--- src/rtl/ram_arbiter_pkg.sv ---
// ram_arb_pkg: shared FSM encoding, requester IDs and default widths for ram_arbiter.
package ram_arb_pkg;
  localparam int ADDR_W = 5;
  localparam int DATA_W = 32;
  typedef enum logic [1:0] {
    ST_IDLE   = 2'd0,
    ST_ACCESS = 2'd1,
    ST_RESP   = 2'd2
  } state_e;
  localparam logic REQ0 = 1'b0;
  localparam logic REQ1 = 1'b1;
endpackage

--- src/rtl/ram_arbiter_rr_pick2.sv ---
// rr_pick2: two-way winner select; round-robin, or fixed priority to requester 0
// when RAM_ARB_FIXED_PRIO_EN is defined.
module rr_pick2
  import ram_arb_pkg::*;
(
  input  logic req0_i,
  input  logic req1_i,
  input  logic last_gnt_i,
  output logic valid_o,
  output logic winner_o
);
  assign valid_o = req0_i || req1_i;
`ifdef RAM_ARB_FIXED_PRIO_EN
  logic unused_last_gnt;
  assign unused_last_gnt = last_gnt_i;
  assign winner_o = req0_i ? REQ0 : REQ1;
`else
  assign winner_o = (req0_i && req1_i) ? ~last_gnt_i : (req1_i ? REQ1 : REQ0);
`endif
endmodule

--- src/rtl/ram_arbiter.sv ---
// ram_arbiter: serialises two req/ack masters onto one single-port RAM (IDLE/ACCESS/RESP).
// Define RAM_ARB_FIXED_PRIO_EN for fixed priority instead of round-robin.
module ram_arbiter #(
  parameter int ADDR_W = ram_arb_pkg::ADDR_W,
  parameter int DATA_W = ram_arb_pkg::DATA_W
) (
  input  logic              clk,
  input  logic              rst,
  input  logic              req0,
  input  logic              req1,
  input  logic              we0,
  input  logic              we1,
  input  logic [ADDR_W-1:0] addr0,
  input  logic [ADDR_W-1:0] addr1,
  input  logic [DATA_W-1:0] wdata0,
  input  logic [DATA_W-1:0] wdata1,
  output logic              ack0,
  output logic              ack1,
  output logic [DATA_W-1:0] rdata0,
  output logic [DATA_W-1:0] rdata1,
  output logic              busy,
  output logic              ram_ena,
  output logic              ram_wena,
  output logic [ADDR_W-1:0] ram_addr,
  output logic [DATA_W-1:0] ram_wdata,
  input  logic [DATA_W-1:0] ram_rdata
);
  import ram_arb_pkg::*;
  state_e state_q;
  logic last_gnt_q, gnt_q, ack0_q, ack1_q, busy_q, ena_q, wena_q, valid, win;
  logic [ADDR_W-1:0] addr_q;
  logic [DATA_W-1:0] wdata_q, rdata0_q, rdata1_q;
  rr_pick2 u_pick (
    .req0_i    (req0),
    .req1_i    (req1),
    .last_gnt_i(last_gnt_q),
    .valid_o   (valid),
    .winner_o  (win)
  );
  always_ff @(posedge clk or posedge rst) begin
    if (rst) begin
      state_q    <= ST_IDLE;
      last_gnt_q <= REQ1;
      gnt_q      <= REQ0;
      ack0_q     <= 1'b0;
      ack1_q     <= 1'b0;
      busy_q     <= 1'b0;
      ena_q      <= 1'b0;
      wena_q     <= 1'b0;
      addr_q     <= '0;
      wdata_q    <= '0;
      rdata0_q   <= '0;
      rdata1_q   <= '0;
    end else begin
      case (state_q)
        ST_IDLE: if (valid) begin
          state_q    <= ST_ACCESS;
          busy_q     <= 1'b1;
          ena_q      <= 1'b1;
          wena_q     <= win ? we1 : we0;
          addr_q     <= win ? addr1 : addr0;
          wdata_q    <= win ? wdata1 : wdata0;
          gnt_q      <= win;
          last_gnt_q <= win;
        end
        ST_ACCESS: begin
          // RAM read data is combinational, so it is captured on the same edge that closes ACCESS
          state_q <= ST_RESP;
          ena_q   <= 1'b0;
          wena_q  <= 1'b0;
          ack0_q  <= gnt_q == REQ0;
          ack1_q  <= gnt_q == REQ1;
          if (!wena_q && gnt_q == REQ0) rdata0_q <= ram_rdata;
          if (!wena_q && gnt_q == REQ1) rdata1_q <= ram_rdata;
        end
        ST_RESP: begin
          state_q <= ST_IDLE;
          ack0_q  <= 1'b0;
          ack1_q  <= 1'b0;
          busy_q  <= 1'b0;
          addr_q  <= '0;
          wdata_q <= '0;
        end
        default: state_q <= ST_IDLE;
      endcase
    end
  end
  assign ack0      = ack0_q;
  assign ack1      = ack1_q;
  assign rdata0    = rdata0_q;
  assign rdata1    = rdata1_q;
  assign busy      = busy_q;
  assign ram_ena   = ena_q;
  assign ram_wena  = wena_q;
  assign ram_addr  = addr_q;
  assign ram_wdata = wdata_q;
endmodule

--- config.mk ---
export PLATFORM = ihp-sg13g2
export DESIGN_NAME = ram_arbiter
export DESIGN_NICKNAME = d
export VERILOG_FILES = /design/src/rtl/ram_arbiter_pkg.sv /design/src/rtl/ram_arbiter_rr_pick2.sv /design/src/rtl/ram_arbiter.sv
export SDC_FILE = /design/constraint.sdc
export NUM_CORES = 1
export LEC_CHECK = 0
export BUFFER_PORTS_ARGS = -buffer_cell sg13g2_buf_4
export CORE_ASPECT_RATIO = 0.75
export CORE_UTILIZATION = 40
export CTS_BUF_LIST = sg13g2_buf_8
export CTS_CLUSTER_SIZE = 8
export DETAILED_ROUTE_END_ITERATION = 8
export GPL_ROUTABILITY_DRIVEN = 0
export MAX_ROUTING_LAYER = Metal4
export PLACE_DENSITY = 0.76
export SYNTH_ARGS = -nofsm -noshare
export SYNTH_HDL_FRONTEND = slang
export SYNTH_SLANG_ARGS = --single-unit
--- constraint.sdc ---
create_clock -name clk -period 4.4 [get_ports clk]
set_clock_uncertainty 0.15 [all_clocks]
set_input_delay 0.44 -clock clk [delete_from_list [all_inputs] [get_ports clk]]
set_output_delay 0.44 -clock clk [all_outputs]
set_load 0.01 [all_outputs]
==> metrics.yaml, run 1 <==
power:
  leakagePower_uw: 0.6617
  vdd.ir_drop.worst_uv: 2860
  power_density_nw_per_um2: 335.3
setup_path:
  crit_required_ps: 4360
  crit_type: "reg2reg"
  crit_path_end_kind: "register"
  arrival_ps: 1840
  reg2reg_slack_ps: 2520
  crit_fanout: 8
  worstSetupStartpointType: "register"
sta:
  setup_tns_ps: 0
  drv_slew: 0
  hold_violations: 0
  drv_fanout: 1
  max_freq_mhz: 530.5
  setup_viol: 0
  rsz0062_at_grt: "false"
  tightest_slew_ps: 249.8
  fin_crit_ps: 1885
  period_share_pct: 42.84
  holdWs_ps: 136.0
  slew-limit-headroom_pct: 90.04
cts:
  clk_latency_ps: 220
  cts_root_buf: "buf_8"
  post_cts.repair.setup_buffers: 0
  cts_tree: "built"
  cts_inserted_buffers: 17
  ctsLongestPathBuffers: 2
  hold_buffers: 0
  cts_sinks: 110
  htreeDepth: 4
  cts_resized: 0
  worst_setup_hold_path_clk_slew_ps: 30
cells_and_area:
  ff_latch_area_um2: 5389
  final_layout_size_suffix_gt1_share_pct: 35.75
  layout_commonest_cell: "buf_4"
  post-route-util_pct: 58.26
  final_cell_mix: "buf_4 (217), dfrbpq_1 (110), nand4_1 (76), buf_1 (70), mux2_1 (64)"
  antenna_cells: 0
  multi_input_area_um2: 2932
  fin_nets: 775
  area_growth_syn_to_layout_pct: 40.97
  n_fill_cell: 1094
  final_cells: 663
  final_area_um2: 12420
global_route:
  antenna_found_initial: 0
  grt_pass1_vias: 4501
  grt.total_usage_pct: 12.12
  grt_pass1_wl_mm: 33.47
  grt_max_degree: 17
  grt_overflow: 0
routing:
  drtIter0Drc: 200
  wl_metal4_um: 502
  vias_per_cell: 6.267
  route.detailed.drc: 0
  metal2_length_mm: 12.72
  ant_nets: 0
  wirelength_mm: 21.91
  wl_per_cell_um: 33.04
  metal3_length_mm: 8.682
  first_pass_iters: 4
  vias: 4155
die:
  initial_utilization_pct: 41.33
  core_um2: 21320
  die_w_um: 206.4
  die_y_um: 163.5
  n_tap_cell: 0
  rows: 33
  ios: 218
  die-area_um2: 33740
place:
  dpl.hpwl_mm: 18.68
  place_area_um2: 12010
  io_buffers: 217
  place_inst: 644
logic_synthesis:
  synth_area_um2: 8809
  synth_cell_type_count: 20
  synth_nets: 511
  syn_inst: 399
  syn_area_per_cell_um2: 22.08
  ys_seq_elements: 110
  ys_seq_area_share_pct: 61.17
  yosys_warnings: 1
status:
  outcome: "finished, violations left"
  violations: "fanout limit"
min_path:
  hold_path.class: "reg2reg"
run:
  cap_violations: 0
## layout make-up
cell class                      instances  area share [%]
Clock buffer                           17           3.229
Inverter                                5          0.2192
Clock inverter                          2         0.08767
Sequential cell                       110           43.40
Timing Repair Buffer                  287           29.46
Multi-Input combinational cell        242           23.61
## worst max-delay path, stage by stage (launching register included)
cell,delay (ps)
dfrbpq_1,250
nor2_1,210
buf_1,210
buf_1,190
buf_1,150
buf_1,170
buf_1,200
nand4_1,170
nand3_1,70
## through the flow
stage                     power [uW]  worst slack, ps
after floorplan                 2914             1714
after global placement          3639             2597
after CTS                       4197             2555
after global routing            4369             2377
after detailed placement        3683             2528
final                           4164             2515
## power by group
group / switching [uW] / total [uW] / internal, uW
logic: 617 / 1440 / 820
clock network: 223 / 507 / 283
registers: 201 / 2220 / 2020
total: 1040 / 4160 / 3120
## per-layer routing
layer,vias up,track usage (%),share of wire [%]
Metal1,2113,-,-
Metal5,-,-,0
Metal3,93,12.71,40
Metal2,1949,23.40,58
Metal4,0,0.08019,2.3
## flip-flops by register name, indices dropped and copies added, names as in the netlist
signal / cells
ack1: 1
rdata1: 32
last_gnt_q: 1
gnt_q: 1
state_q: 2
ram_addr: 5
ram_wena: 1
ack0: 1
rdata0: 32
busy: 1
ram_wdata: 32
ram_ena: 1
## worst paths after layout
kind                                  from          end  depth (start not counted)
min in group asynchronous              rst   rdata0[13]                          2
max in group asynchronous              rst  ram_addr[2]                          6
worst min-delay path                  busy         busy                          2
worst min register to register        busy         busy                          2
worst max-delay path            state_q[0]  ram_addr[3]                          8
worst max register to register  state_q[0]  ram_addr[3]                          8
## logic make-up after synthesis
group	after synthesis	synth area share [%]
AOI/OAI and AO/OA	49	5.088
buffers and inverters	47	5.541
DFF	110	61.17
muxes	64	13.18
and+or+nand+nor	129	15.02
## cell usage after synthesis
cell,number,area (um2)
a21o_1,1,12.70
a21oi_1,9,81.65
and2_1,3,27.22
buf_1,20,145.2
buf_2,14,127.0
buf_8,8,188.7
dfrbpq_1,110,5389
inv_1,5,27.22
mux2_1,64,1161
nand2_1,1,7.258
nand2b_1,1,9.072
nand2b_2,1,14.52
nand3_1,39,353.8
nand4_1,76,827.4
nor2_1,2,14.52
nor2b_1,1,9.072
nor3_1,2,18.14
nor3_2,2,32.66
o21ai_1,39,353.8
or2_1,1,9.072
Power figures use the tool's default switching activity.
==> run 2: changes to the inputs <==
==> constraint.sdc (replaced) <==
create_clock -name clk -period 1.8 [get_ports clk]
set_clock_uncertainty 0.15 [all_clocks]
set_input_delay 0.18 -clock clk [delete_from_list [all_inputs] [get_ports clk]]
set_output_delay 0.18 -clock clk [all_outputs]
set_load 0.01 [all_outputs]
==> run 2 against run 1 <==
Net effect: the run still ends with fanout limit unresolved; final cell count increased by 12%; combinational power rose to 2.8 times the previous value; critical path type unchanged; critical endpoint is now ram_wdata[24]; power grew to 2.6 times the previous value.
==> metrics.yaml, run 2 (synthesis results as in run 1) <==
min_path:
  hp-start: "wdata1[15]"
  hold_path.class: "in2reg"
run:
  cap_violations: 0  # unchanged
die:
  die-area_um2: 33740  # unchanged
  initial_utilization_pct: 41.33  # unchanged
  die_y_um: 163.5  # unchanged
  ios: 218  # unchanged
  core_um2: 21320  # unchanged
  rows: 33  # unchanged
  die_w_um: 206.4  # unchanged
  n_tap_cell: 0  # unchanged
sta:
  hold_violations: 0  # unchanged
  rsz0062_at_grt: "false"
  layout_setup_ws_ps: 123.2  # -2392 ps
  drv_slew: 0  # unchanged
  fin_crit_ps: 1677  # -208.1 ps
  drv_fanout: 1  # unchanged
  setup_tns_ps: 0  # unchanged
  max_freq_mhz: 596.4  # +12%
  setup_viol: 0  # unchanged
  slew-limit-headroom_pct: 83.30  # -6.7 points
  tightest_slew_ps: 418.8  # +168.9 ps
  period_share_pct: 93.16  # +50 points
place:
  place_area_um2: 12190  # +1.6%
  io_buffers: 217  # unchanged
  dp_slack_ps: 390.4  # -2137 ps
  place_inst: 657  # +2.0%
  dpl.hpwl_mm: 19.20  # +2.8%
status:
  outcome: "finished, violations left"
  violations: "fanout limit"
routing:
  route.detailed.drc: 0  # unchanged
  first_pass_iters: 4  # unchanged
  vias_per_cell: 6.183  # -1.3%
  drtIter0Drc: 260  # +30%
  wl_per_cell_um: 32.73  # -0.95%
  vias: 4588  # +10%
  wirelength_mm: 24.29  # +11%
  ant_nets: 0  # unchanged
global_route:
  grt_pass1_vias: 4984  # +11%
  grt_overflow: 0  # unchanged
  antenna_found_initial: 0  # unchanged
  grt.total_usage_pct: 13.38  # +1.3 points
  grt_max_degree: 17  # unchanged
  grt_pass1_wl_mm: 36.94  # +10%
setup_path:
  worstSetupStartpointType: "register"
  crit_path_end_kind: "register"
  arrival_ps: 1640  # -200 ps
  crit_type: "reg2reg"
  startpoint: "state_q[0]"
  crit_required_ps: 1760  # -2600 ps
  r2r_start: "state_q[0]"
  crit_fanout: 8  # unchanged
cells_and_area:
  area_growth_syn_to_layout_pct: 55.39
  final_cells: 742  # +12%
  n_fill_cell: 1018  # -6.9%
  final_layout_size_suffix_gt1_share_pct: 33.96  # -1.8 points
  antenna_cells: 0  # unchanged
  final_area_um2: 13690  # +10%
  fin_nets: 854  # +10%
  final_cell_mix: "buf_4 (219), dfrbpq_1 (110), nand4_1 (76), buf_1 (70), dlygate4sd3_1 (66)"
  layout_commonest_cell: "buf_4"
  post-route-util_pct: 64.22  # +6.0 points
cts:
  cts_sinks: 110  # unchanged
  htreeDepth: 4  # unchanged
  post_cts.repair.setup_buffers: 0  # unchanged
  clk_latency_ps: 230  # about the same
  cts_root_buf: "buf_8"
  ctsLongestPathBuffers: 2  # unchanged
  cts_inserted_buffers: 17  # unchanged
  worst_setup_hold_path_clk_slew_ps: 30  # about the same
  cts_tree: "built"
power:
  switching_share_pct: 25.05  # about the same
  internal-power_uw: 7979  # +160%
  p_sw_uw: 2667  # +160%
  combPwrFrac_pct: 37.2  # +2.7 points
  vdd.ir_drop.worst_uv: 13970  # +390%
  clkPwrFrac_pct: 11.9  # -0.3 points
  power_density_nw_per_um2: 777.8  # +130%
  seqPwrFrac_pct: 50.9  # -2.4 points
  leakagePower_uw: 0.6094  # -7.9%
run 2: cell types whose count changed in the layout (fill, tap and decap cells not counted):
cell           previous run  this run
dlygate4sd3_1             0        66
buf_2                     0         7
buf_8                    17        21
buf_4                   217       219
inv_1                     7         6
inv_2                     0         1
nor2_1                    2         1
nor2_2                    0         1
run 2: layout make-up:
| type | instances | area (um2) | area share [%] |
|---|---|---|---|
| sequential | 110 | 5389 | 39.37 |
| timing repair buffer | 366 | 4922 | 35.96 |
| multi-input combinational | 242 | 2936 | 21.45 |
| clock buffer | 17 | 401.0 | 2.929 |
| inverter | 5 | 29.03 | 0.2121 |
| clock inverter | 2 | 10.89 | 0.07953 |
run 2: per-stage QoR:
| step | total power (uW) | hold slack (ps) |
|---|---|---|
| after global placement | 9044 | 132.2 |
| after global routing | 11170 | 1.346 |
| after CTS | 10670 | 0.4522 |
| final | 10650 | 5.764 |
| after floorplan | 7110 | 136.5 |
| after detailed placement | 9166 | 139.1 |
run 2: repair_timing:
action | CTS | global route
setup endpoints to repair | 0 | 4
hold buffers | 62 | 4
hold endpoints to repair | 83 | 3
gates resized for setup | 0 | 1
run 2: worst max-delay path, stage by stage, from the launching register on:
cell and delay [ps]:
dfrbpq_1 240, buf_1 200, buf_1 210, buf_1 220, o21ai_1 110, nand3_1 50
dlygate4sd3_1 370
run 2: layer usage:
layer,part of all wire (%),up-vias,GRT usage (%),routed length (um)
Metal5,0,-,-,0
Metal4,4.9,0,0.4945,1186
Metal3,39,183,13.82,9579
Metal2,56,2137,25.69,13520
Metal1,-,2268,-,-
run 2: power groups by stage:
stage | logic [uW] | clock network (uW) | registers, uW
2_1_floorplan | 1600 | 0 | 5510
3_3_place_gp | 3640 | 0 | 5410
3_5_place_dp | 3740 | 0 | 5430
4_1_cts | 3960 | 1300 | 5410
5_1_grt | 4280 | 1380 | 5510
6_report | 3960 | 1270 | 5420
run 2: path summary, 6_finish.rpt:
| path | end | slack, ps | cells after the start |
|---|---|---|---|
| setup / recovery | ram_wdata[24] | 120 | 6 |
| max in group asynchronous | rdata1[0] | 940 | 4 |
| hold / removal | ram_wdata[15] | 6 | 3 |
| setup reg to reg | ram_wdata[24] | 120 | 6 |
| min in group asynchronous | ack0 | 180 | 3 |
| hold reg to reg | ram_ena | 140 | 2 |
==> run 3: changes to the inputs <==
--- a/config.mk
+++ b/config.mk
@@ -14,6 +14,7 @@
 export GPL_ROUTABILITY_DRIVEN = 0
 export MAX_ROUTING_LAYER = Metal4
 export PLACE_DENSITY = 0.76
+export SETUP_SLACK_MARGIN = 0.15
 export SYNTH_ARGS = -nofsm -noshare
 export SYNTH_HDL_FRONTEND = slang
 export SYNTH_SLANG_ARGS = --single-unit
==> constraint.sdc (replaced) <==
create_clock -name clk -period 1.8 [get_ports clk]
set_clock_uncertainty 0.15 [all_clocks]
set_input_delay 0.18 -clock clk [delete_from_list [all_inputs] [get_ports clk]]
set_output_delay 0.18 -clock clk [all_outputs]
set_load 0.02 [all_outputs]
==> run 3 against run 2 <==
Net effect: the flow still finishes with violations (fanout limit); final area is essentially flat; critical path type unchanged; utilization is essentially flat; via count grew 0.13%.
==> metrics.yaml, run 3 (synthesis results as in run 1) <==
power:
  power_density_nw_per_um2: 797.9  # +2.6%
  switching_share_pct: 27.88  # +2.8 points
  leakagePower_uw: 0.6082  # -0.19%
  vdd.ir_drop.worst_uv: 8903  # -36%
  combPwrFrac_pct: 38.8  # +1.6 points
  clkPwrFrac_pct: 11.6  # -0.3 points
  seqPwrFrac_pct: 49.6  # -1.3 points
  p_sw_uw: 3045  # +14%
  internal-power_uw: 7877  # -1.3%
status:
  violations: "fanout limit"
  outcome: "finished, violations left"
die:
  die_y_um: 163.5  # unchanged
  die_w_um: 206.4  # unchanged
  n_tap_cell: 0  # unchanged
  core_um2: 21320  # unchanged
  ios: 218  # unchanged
  initial_utilization_pct: 41.33  # unchanged
  rows: 33  # unchanged
  die-area_um2: 33740  # unchanged
setup_path:
  arrival_ps: 1480  # -160 ps
  ff2ff_path_depth: 6  # unchanged
  startpoint: "last_gnt_q"
  rr_endpoint: "ram_wdata[21]"
  crit_path_end_kind: "register"
  r2r_start: "last_gnt_q"
  crit_type: "reg2reg"
  crit_required_ps: 1760  # about the same
  reg2reg_slack_ps: 280  # +160 ps
  crit_fanout: 7  # -1
  worstSetupStartpointType: "register"
  endpoint: "ram_wdata[21]"
sta:
  drv_fanout: 1  # unchanged
  tightest_slew_ps: 419.2  # +0.4065 ps
  setup_viol: 0  # unchanged
  max_freq_mhz: 657.1  # +10%
  rsz0062_at_grt: "false"
  slew-limit-headroom_pct: 83.28  # about the same
  fin_crit_ps: 1522  # -155.0 ps
  period_share_pct: 84.55  # -8.6 points
  holdWs_ps: 5.742  # -0.02143 ps
  drv_slew: 0  # unchanged
  setup_tns_ps: 0  # unchanged
  hold_violations: 0  # unchanged
routing:
  route.detailed.drc: 0  # unchanged
  vias_per_cell: 6.191  # +0.13%
  wirelength_mm: 24.47  # +0.74%
  first_pass_iters: 4  # unchanged
  vias: 4594  # +0.13%
  wl_per_cell_um: 32.97  # +0.74%
  drtIter0Drc: 278  # +6.9%
  ant_nets: 0  # unchanged
global_route:
  grt_overflow: 0  # unchanged
  antenna_found_initial: 0  # unchanged
  grt-busiest-layer: "Metal2"
  grt_max_degree: 17  # unchanged
  use_metal3_pct: 13.80  # -0.021 points
  grtUsagemetal4_pct: 0.5079  # +0.013 points
  grt_pass1_vias: 4970  # -0.28%
  grt.total_usage_pct: 13.46  # +0.077 points
  use_metal2_pct: 25.96  # +0.27 points
  grt_pass1_wl_mm: 37.02  # +0.23%
cells_and_area:
  n_fill_cell: 1021  # +0.29%
  antenna_cells: 0  # unchanged
  layout_commonest_cell: "buf_4"
  fin_nets: 854  # unchanged
  area_growth_syn_to_layout_pct: 55.41  # about the same
  final_cell_mix: "buf_4 (219), dfrbpq_1 (110), nand4_1 (76), buf_1 (69), dlygate4sd3_1 (66)"
  final_layout_size_suffix_gt1_share_pct: 34.10  # +0.13 points
cts:
  cts_root_buf: "buf_8"
  cts_sinks: 110  # unchanged
  cts_tree: "built"
  ctsLongestPathBuffers: 2  # unchanged
  cts_inserted_buffers: 17  # unchanged
  clk_latency_ps: 230  # about the same
  worst_setup_hold_path_clk_slew_ps: 30  # about the same
  htreeDepth: 4  # unchanged
place:
  io_buffers: 217  # unchanged
  dpl.hpwl_mm: 19.20  # unchanged
run:
  cap_violations: 0  # unchanged
min_path:
  hold_path.class: "in2reg"
==> run 3: cell type report <==
| class | count | area, um2 | area share (%) |
|---|---|---|---|
| sequential | 110 | 5389 | 39.36 |
| clock buffer | 17 | 401.0 | 2.929 |
| inverter | 5 | 29.03 | 0.2121 |
| clock inverter | 2 | 10.89 | 0.07952 |
| timing repair buffer | 366 | 4924 | 35.97 |
| multi-input combinational | 242 | 2936 | 21.44 |
==> run 3: through the flow <==
stage / std cells / power, uW / area (um2) / setup slack, ps / utilization [%]
after floorplan: 399 / 7508 / 8811 / 298.7 / -
after global placement: 657 / 9446 / 12190 / 429.4 / 57.21
after detailed placement: 657 / 9568 / 12190 / 390.4 / 57.21
after CTS: 738 / 10960 / 13620 / 236.0 / 63.89
after global routing: 742 / 11440 / 13690 / 171.7 / 64.22
final: 742 / 10920 / 13690 / 278.2 / 64.22
==> run 3: how the worst min path moves through the flow <==
stage               slack [ps]            end  cells past startpoint       start
finish                       6  ram_wdata[15]                      3  wdata1[15]
global route                 1  ram_wdata[31]                      3  wdata0[31]
detailed placement         140        ram_ena                      2     ram_ena
CTS                        0.5  ram_wdata[12]                      3  wdata1[12]
global placement           130        ram_ena                      2     ram_ena
floorplan                  150           busy                      1  state_q[1]
==> run 3: per-layer routing <==
metal / wire [um] / vias to the layer above
Metal5: 0 / -
Metal4: 1086 / 0
Metal3: 9608 / 172
Metal2: 13770 / 2152
Metal1: - / 2270
==> run 3: worst max-delay path, stage by stage (launching register included) <==
cell and delay (ps):
dfrbpq_1 190, nand2b_1 150, buf_1 200, buf_2 160, nand4_1 120, nand3_1 70, dlygate4sd3_1 370
==> run 3: power groups by stage <==
| stage | Combinational [uW] | Sequential (uW) | Clock [uW] |
|---|---|---|---|
| 2_1_floorplan | 1600 | 5910 | 0 |
| 3_3_place_gp | 4040 | 5410 | 0 |
| 3_5_place_dp | 4140 | 5430 | 0 |
| 4_1_cts | 4250 | 5410 | 1300 |
| 5_1_grt | 4550 | 5510 | 1380 |
| 6_report | 4240 | 5420 | 1260 |
==> run 3: timing repair <==
item,4_1_cts,5_1_grt
gates resized for setup,0,2
endpoints found under the setup margin,0,2
hold endpoints to repair,83,3
hold buffers,62,4
setup buffers,0,0
